File: src/rtl/roberts_window_buffer_pkg.sv
// Shared defaults and state encoding for the Roberts cross 2x2 window generator.
package roberts_pkg;

  localparam int PIX_W_DEF = 8;
  localparam int ROWS_DEF  = 242;
  localparam int COLS_DEF  = 247;

  typedef enum logic {
    FIRST_ROW = 1'b0,
    BODY      = 1'b1
  } state_t;

endpackage

File: src/rtl/roberts_window_buffer_line_buffer.sv
// One image line of pixel storage: combinational read, write on the clock edge.
module roberts_line_buffer #(
  parameter int DEPTH  = 247,
  parameter int PIX_W  = 8,
  parameter int ADDR_W = $clog2(DEPTH)
) (
  input  logic              clk,
  input  logic [ADDR_W-1:0] addr,
  input  logic [PIX_W-1:0]  wdata,
  input  logic              we,
  output logic [PIX_W-1:0]  rdata
);

  // Left unreset: row 0 of every frame fills the line before any read is used.
  logic [PIX_W-1:0] mem [DEPTH];

  assign rdata = mem[addr];

  always_ff @(posedge clk) begin
    if (we) begin
      mem[addr] <= wdata;
    end
  end

endmodule

File: src/rtl/roberts_window_buffer.sv
// Raster-order pixel stream in, 2x2 neighbourhoods with top-left coordinates out.
//
//   state     | meaning
//   ----------+-------------------------------------------------------------
//   FIRST_ROW | accepting row 0; only fills the line buffer, no windows
//   BODY      | rows 1..ROWS-1; each accept with col>=1 emits one window
module roberts_window_buffer
  import roberts_pkg::*;
#(
  parameter int ROWS  = ROWS_DEF,
  parameter int COLS  = COLS_DEF,
  parameter int PIX_W = PIX_W_DEF
) (
  input  logic                     clk,
  input  logic                     rst_n,
  input  logic                     in_valid,
  output logic                     in_ready,
  input  logic [PIX_W-1:0]         in_pixel,
  input  logic                     in_sof,
  output logic                     win_valid,
  input  logic                     win_ready,
  output logic [PIX_W-1:0]         win_p00,
  output logic [PIX_W-1:0]         win_p01,
  output logic [PIX_W-1:0]         win_p10,
  output logic [PIX_W-1:0]         win_p11,
  output logic [$clog2(ROWS)-1:0]  win_row,
  output logic [$clog2(COLS)-1:0]  win_col,
  output logic                     win_last,
  output logic                     sof_err
);

  localparam int ROW_W = $clog2(ROWS);
  localparam int COL_W = $clog2(COLS);
  localparam logic [ROW_W-1:0] ROW_LAST = ROW_W'(ROWS - 1);
  localparam logic [COL_W-1:0] COL_LAST = COL_W'(COLS - 1);

  state_t           state_q, state_d, state_eff;
  logic [ROW_W-1:0] row_q, row_d, row_eff;
  logic [COL_W-1:0] col_q, col_d, col_eff;
  logic             accept, at_origin, row_end, frame_end, load_win;
  logic [PIX_W-1:0] top_pix, top_prev_q, left_prev_q;

  assign in_ready  = !win_valid || win_ready;
  assign accept    = in_valid && in_ready;
  assign at_origin = (row_q == '0) && (col_q == '0);

  // A start-of-frame pixel is always position (0,0), whatever the counters say.
  always_comb begin
    row_eff   = row_q;
    col_eff   = col_q;
    state_eff = state_q;
    if (in_sof) begin
      row_eff   = '0;
      col_eff   = '0;
      state_eff = FIRST_ROW;
    end
  end

  assign row_end   = (col_eff == COL_LAST);
  assign frame_end = row_end && (row_eff == ROW_LAST);
  assign load_win  = accept && (state_eff == BODY) && (col_eff != '0);

  always_ff @(posedge clk or negedge rst_n) begin
    if (!rst_n) begin
      state_q <= FIRST_ROW;
    end else begin
      state_q <= state_d;
    end
  end

  always_comb begin
    state_d = state_q;
    if (accept) begin
      case (state_eff)
        FIRST_ROW: state_d = row_end ? BODY : FIRST_ROW;
        BODY:      state_d = frame_end ? FIRST_ROW : BODY;
        default:   state_d = FIRST_ROW;
      endcase
    end
  end

  always_comb begin
    row_d = row_q;
    col_d = col_q;
    if (accept) begin
      if (row_end) begin
        col_d = '0;
        row_d = frame_end ? '0 : row_eff + ROW_W'(1);
      end else begin
        col_d = col_eff + COL_W'(1);
        row_d = row_eff;
      end
    end
  end

  always_ff @(posedge clk or negedge rst_n) begin
    if (!rst_n) begin
      row_q <= '0;
      col_q <= '0;
    end else begin
      row_q <= row_d;
      col_q <= col_d;
    end
  end

  roberts_line_buffer #(
    .DEPTH (COLS),
    .PIX_W (PIX_W),
    .ADDR_W(COL_W)
  ) u_line (
    .clk  (clk),
    .addr (col_eff),
    .wdata(in_pixel),
    .we   (accept),
    .rdata(top_pix)
  );

  // top_pix still carries row-1 here; the write of in_pixel lands on the edge.
  always_ff @(posedge clk or negedge rst_n) begin
    if (!rst_n) begin
      top_prev_q  <= '0;
      left_prev_q <= '0;
    end else if (accept) begin
      top_prev_q  <= top_pix;
      left_prev_q <= in_pixel;
    end
  end

  always_ff @(posedge clk or negedge rst_n) begin
    if (!rst_n) begin
      win_valid <= 1'b0;
      win_p00   <= '0;
      win_p01   <= '0;
      win_p10   <= '0;
      win_p11   <= '0;
      win_row   <= '0;
      win_col   <= '0;
      win_last  <= 1'b0;
    end else if (load_win) begin
      win_valid <= 1'b1;
      win_p00   <= top_prev_q;
      win_p01   <= top_pix;
      win_p10   <= left_prev_q;
      win_p11   <= in_pixel;
      win_row   <= row_eff - ROW_W'(1);
      win_col   <= col_eff - COL_W'(1);
      win_last  <= frame_end;
    end else if (win_ready) begin
      win_valid <= 1'b0;
    end
  end

  always_ff @(posedge clk or negedge rst_n) begin
    if (!rst_n) begin
      sof_err <= 1'b0;
    end else if (accept && in_sof && !at_origin) begin
      sof_err <= 1'b1;
    end
  end

endmodule

File: config.mk
export PLATFORM = ihp-sg13g2
export DESIGN_NAME = roberts_window_buffer
export DESIGN_NICKNAME = d
export VERILOG_FILES = /design/src/rtl/roberts_window_buffer_pkg.sv /design/src/rtl/roberts_window_buffer_line_buffer.sv /design/src/rtl/roberts_window_buffer.sv
export SDC_FILE = /design/constraint.sdc
export NUM_CORES = 2
export LEC_CHECK = 0
export ABC_AREA = 1
export BUFFER_PORTS_ARGS = -buffer_cell sg13g2_buf_2
export CORE_MARGIN = 22
export CORE_UTILIZATION = 45
export CTS_BUF_LIST = sg13g2_buf_2 sg13g2_buf_4 sg13g2_buf_8
export DETAILED_ROUTE_END_ITERATION = 16
export HOLD_SLACK_MARGIN = 0.12
export PLACE_DENSITY = 0.66
export REMOVE_ABC_BUFFERS = 1
export SETUP_SLACK_MARGIN = 0.3
export SLEW_MARGIN = 25
export SYNTH_ARGS = -nofsm -noshare
export SYNTH_HDL_FRONTEND = slang
export SYNTH_SLANG_ARGS = --single-unit
File: constraint.sdc
create_clock -name clk -period 3.4 [get_ports clk]
set_input_delay 0.51 -clock clk [delete_from_list [all_inputs] [get_ports clk]]
set_output_delay 0.51 -clock clk [all_outputs]
set_load 0.02 [all_outputs]
### After elaboration in Yosys (flattened, before gate mapping)

Memories as Yosys holds them, arrays and structs flattened.
Cells that the tools add are included.

* bits in registers: 84
* RAM bits: 1976
* bits of input ports: 13
* output and inout bits: 52
* word-level logic and storage cells: 49
* memories kept: 1

Memories
* u_line.mem: words 247, width 8, read ports 1, clocked after memory_dff 0, wr ports 1, line roberts_window_buffer_line_buffer.sv:15 `logic [PIX_W-1:0] mem [DEPTH];`

* add/sub/neg operators: 4
* eq/ne operators: 2
* muxes and demuxes: 13
* bitwise operators: 1
* reductions and logical operators: 14

Operator list (count)
* 2-to-1 mux 8 bit: 5
* adder 8 x 1 -> 8 bit, second input constant: 2
* == test 8 bit, second input constant: 2
* zero test 8 bit: 2
* subtractor 8 x 1 -> 8 bit, second input constant: 2
* nonzero test 8 bit: 1
* logical AND 1 bit: 7
* 2-to-1 mux 1 bit: 7
* zero test 1 bit: 2
* one-hot mux 1 bit (2 select lines): 1
* nonzero test 2 bit: 1
* logical OR 1 bit: 1
* NOT 1 bit: 1

### Logic depth before layout (Yosys ltp)

* depth after elaboration: 6
* mapped depth: 20
* depth with buffers taken out: 17

### Cells and area by module

A second synthesis with hierarchy kept.

* cells, all modules: 11602
* area total of the unflattened synthesis: 188242.5 µm²

Modules (own cells, without submodules)
* roberts_line_buffer: instances 1, cells an instance 11159, area an instance 181093.7 µm², seq. area each 96801.9 µm²
* roberts_window_buffer: instances 1, cells an instance 443, area an instance 7148.7 µm², seq. area each 4115.1 µm²

### Least setup slack after synthesis

OpenSTA, ideal clock, no wires.

* path kind: input to register
* start point: in in_sof
* end point: reg top_prev_q[6]
* library setup time: 120 ps
* data arrival time: 1805 ps
* required time: 3280 ps
* setup slack: 1475 ps
* cell stages on the path: 17
* path buffers: 7
* cells stage by stage: buf_4 inv_4 nand2_1 buf_8 nor2_1 buf_8 buf_8 buf_8 buf_4 buf_4 a221oi_1 nand2b_1 a21oi_1 nor2_1 nand3_1 nor3_1 nor2_1

* word-level cells in the longest chain between the ends: 2

RTL lines
* start, declared: line roberts_window_buffer.sv:19 `input logic in_sof,`
* 2-to-1 mux 8 bit: line roberts_window_buffer.sv:52 `if (in_sof) begin`
* memory (247 x 8 bit)
* end signal, assigned: line roberts_window_buffer.sv:124 `top_prev_q <= top_pix;`
* end, declared: line roberts_window_buffer.sv:41 `logic [PIX_W-1:0] top_pix, top_prev_q, left_prev_q;`

Every way passes these cells.
A chain may end at the register's enable or synchronous reset.

### Final worst setup path

* start point: in win_ready
* end point: mem u_line.mem[1][1]

* word-level cells in the longest chain between the ends: 4

RTL lines
* start, declared: line roberts_window_buffer.sv:21 `input logic win_ready,`
* logical OR 1 bit: line roberts_window_buffer.sv:43 `assign in_ready = !win_valid || win_ready;`
* logical AND 1 bit: line roberts_window_buffer.sv:44 `assign accept = in_valid && in_ready;`
* 2-to-1 mux 1 bit: line roberts_window_buffer_line_buffer.sv:20 `if (we) begin`
* 2-to-1 mux 1 bit (implied by the code): line roberts_window_buffer_line_buffer.sv:21 `mem[addr] <= wdata;`
* end, declared: line roberts_window_buffer_line_buffer.sv:15

Every way passes these cells.

==> out/metrics.cfg <==
[clock_tree]
h-tree-depth = 6
clock-root-buffer = buf_8
cts.sinks = 2060
clock_latency_ns = 0.54
cts_max_path_buffers = 4
cts_buffers = 339
path_clk_slew_ns = 0.03
cts_tree = done
postCtsSetupRepairBufs = 0

[synthesis]
synth_cell_types = 31
syn_avg_cell_area_sq_um = 16.0
yosysSeqAreaShare_pct = 55.0
synth-seq-cells = 2060
yosys_warnings = 1
synth_cells = 11400
synth_area_sq_um = 183000

[drt]
vias = 86300
wl_metal2_um = 219000
first_pass_iters = 5
drt_iter0_drc = 5569
highest_layer = Metal5
wl_um = 450000
viasPerCell = 6.05
dr_wl_metal4_um = 27500
wl_metal3_um = 201000
drt_drc_violations_left = 0
detail-route-antenna-nets = 0
routedWlPerCell_um = 31.5

[global_routing]
antenna_found_initial = 8
overflow = 0
grt_first_pass_wirelength_um = 651000
grt_max_degree = 17
grt_use_total_pct = 12.1
grt_pass1_vias = 84100

[sta]
fin_hold_ws_ns = 0.283
final-setup-viol-count = 0
fin_setup_tns_ns = 0
fin_crit_sh_pct = 84.9
finalCriticalPeriod_ns = 2.89
maxSlewHeadroom_pct = 71.4
final-hold-violation-count = 0
rsz0062_at_grt = no
drv_fanout = 3
max_freq_mhz = 346
clock_skew_ns = 0.0253
worst_pin_slew_ns = 0.718
maxSlewViolCount = 0

[setup_path]
end_kind = register
cp-startpoint = win_ready
cp_max_fo = 8
crit_slowest_cell = buf_2
startpoint_type = input port
critical_path_arrival_ns = 3.27
critical_path.top_delay_family = buffers and inverters
path_cells = dlygate4sd3_1 -> buf_2 -> nand2b_1 -> nand2_1 -> inv_2 -> nand3_1 -> nor2_1 -> buf_2 -> nand2_1 -> buf_1 -> o21ai_1
crit_buf_inv = 5
max_stage_delay_ns = 0.39
crit_required_ns = 3.78
path_class = input port to register
reg2reg_from = col_q[1]

[floorplanning]
core-area_sq_um = 405000
io_pins = 65
design.die.area_sq_um = 466000
die_w_um = 683
die_y_um = 683
rows = 168
initial_core_util_pct = 45.3
tapCellCount = 0

[pwr]
p_sw_share_pct = 18.8
p_switching_mw = 9.85
ir_drop_mv = 12.0
clkPwrFrac_pct = 26.5
combPwrFrac_pct = 8.3
p_leak_nw = 13400
pwr-share-seq_pct = 65.2
power_density_nw_per_um2 = 256
intPower_mw = 42.6

[cells_and_area]
drive_gt1_share_pct = 4.74
syn_to_final_growth_pct = 11.7
nNetsFinal = 14300

[job]
cap_violations = 0

[worst_hold_path]
hold_class = input port to asynchronous set/reset pin

[placement]
globalplace.congestion = 0.523
hpwl_um = 348000
io_buffers = 64

[status]
status = finished with violations
violations = max-fanout violations

power by group through the flow:
stage                     combinational (mW)  sequential [mW]  clock (mW)
after global routing                    4.80             34.2        14.8
final                                   4.37             34.2        13.9
after detailed placement                4.28             34.5           0
after floorplan                         3.59             34.5           0
after CTS                               4.30             34.2        13.9
after global placement                  4.25             34.5           0
state kept, by name, summed over array words and instances, names as in the netlist:
| signal | flops |
|---|---|
| win_valid | 1 |
| win_col | 8 |
| top_prev_q | 8 |
| state_q | 1 |
| sof_err | 1 |
| u_line.mem | 1976 |
| win_last | 1 |
| win_row | 8 |
| row_q | 8 |
| col_q | 8 |
| left_prev_q | 8 |
| win_p00 | 8 |
| win_p01 | 8 |
| win_p10 | 8 |
| win_p11 | 8 |
cell usage after synthesis (all sizes together):
cell    count  area share (%)
nand2    3351              13
o21ai    2093              10
dfrbpq   2060              55
buf      1172             7.8
nand2b    903             4.5
nand3     554             2.7
nor2      420             1.7
a22oi     328             1.9
a21oi     248             1.2
nor2b     138            0.68
inv        97            0.30
nor3       28            0.14
a21o       15            0.10
mux2       12            0.12
nand3b      6           0.042
nor4        5           0.036
and2        4           0.020
nand4       4           0.024
xnor2       4           0.032
a221oi      1          0.0079
or2         1          0.0049
tiehi       1          0.0040
xor2        1          0.0079
per-layer routing:
metal   track usage, %  vias up
Metal2            28.4    40400
Metal4           0.710       89
Metal3            19.8     2945
Metal1               -    42800
Metal5          0.0937        -
cell families after synthesis:
family,synth area share [%]
buffers and inverters,8.11
AOI/OAI and AO/OA,13.6
xor gates and xnor gates,0.0396
muxes,0.119
other,0.00396
and+or+nand+nor,23.1
DFF,55.0
path summary, 6_finish.rpt:
check	to	slack, ns	cells past startpoint
setup / recovery	u_line.mem[1][1]	0.51	11
hold / removal	col_q[0]	0.28	1
setup reg to reg	u_line.mem[118][3]	0.59	11
hold reg to reg	u_line.mem[205][7]	0.29	2
max in group asynchronous	win_p11[7]	2.17	5
min in group clk	u_line.mem[205][7]	0.29	2
area by class of cell:
class / instances / area, sq um
timing repair buffer: 1667 / 13300
clock inverter: 3 / 18.1
tie: 1976 / 14300
fill: 23500 / 200000
inverter: 97 / 559
sequential: 2060 / 101000
antenna: 4 / 21.8
multi-input combinational: 8116 / 67700
clock buffer: 345 / 8140
placed cells by master (no fill, tap or decap), drive strengths merged, types with 15 or more instances in the layout:
cell and instances:
nor2b 138, a21oi 248, tiehi 1976, a21o 15, buf 2006, nand3 554
nor3 28, dfrbpq 2060, nand2b 903, o21ai 2093, inv 100, a22oi 328
nor2 420, nand2 3351
through the flow:
stage               cell area (sq um)  total power [mW]  std cells  util (%)  worst slack, ns
finish                         205000              52.4      14300      50.6            0.513
global route                   205000              53.8      14300      50.6            0.410
CTS                            205000              52.3      14300      50.6            0.483
detailed placement             197000              38.8      13900      48.5          0.00585
global placement               197000              38.7      13900      48.5         -0.00102
floorplan                      183000              38.1      12200         -           -18.98
what timing repair did:
| item | 4_1_cts | 5_1_grt |
|---|---|---|
| hold buffers | 6 | 0 |
| endpoints found under the setup margin | 0 | 5 |
| endpoints found under the hold margin | 11 | 0 |
| resized for setup | 0 | 1 |
Power figures use the tool's default switching activity.
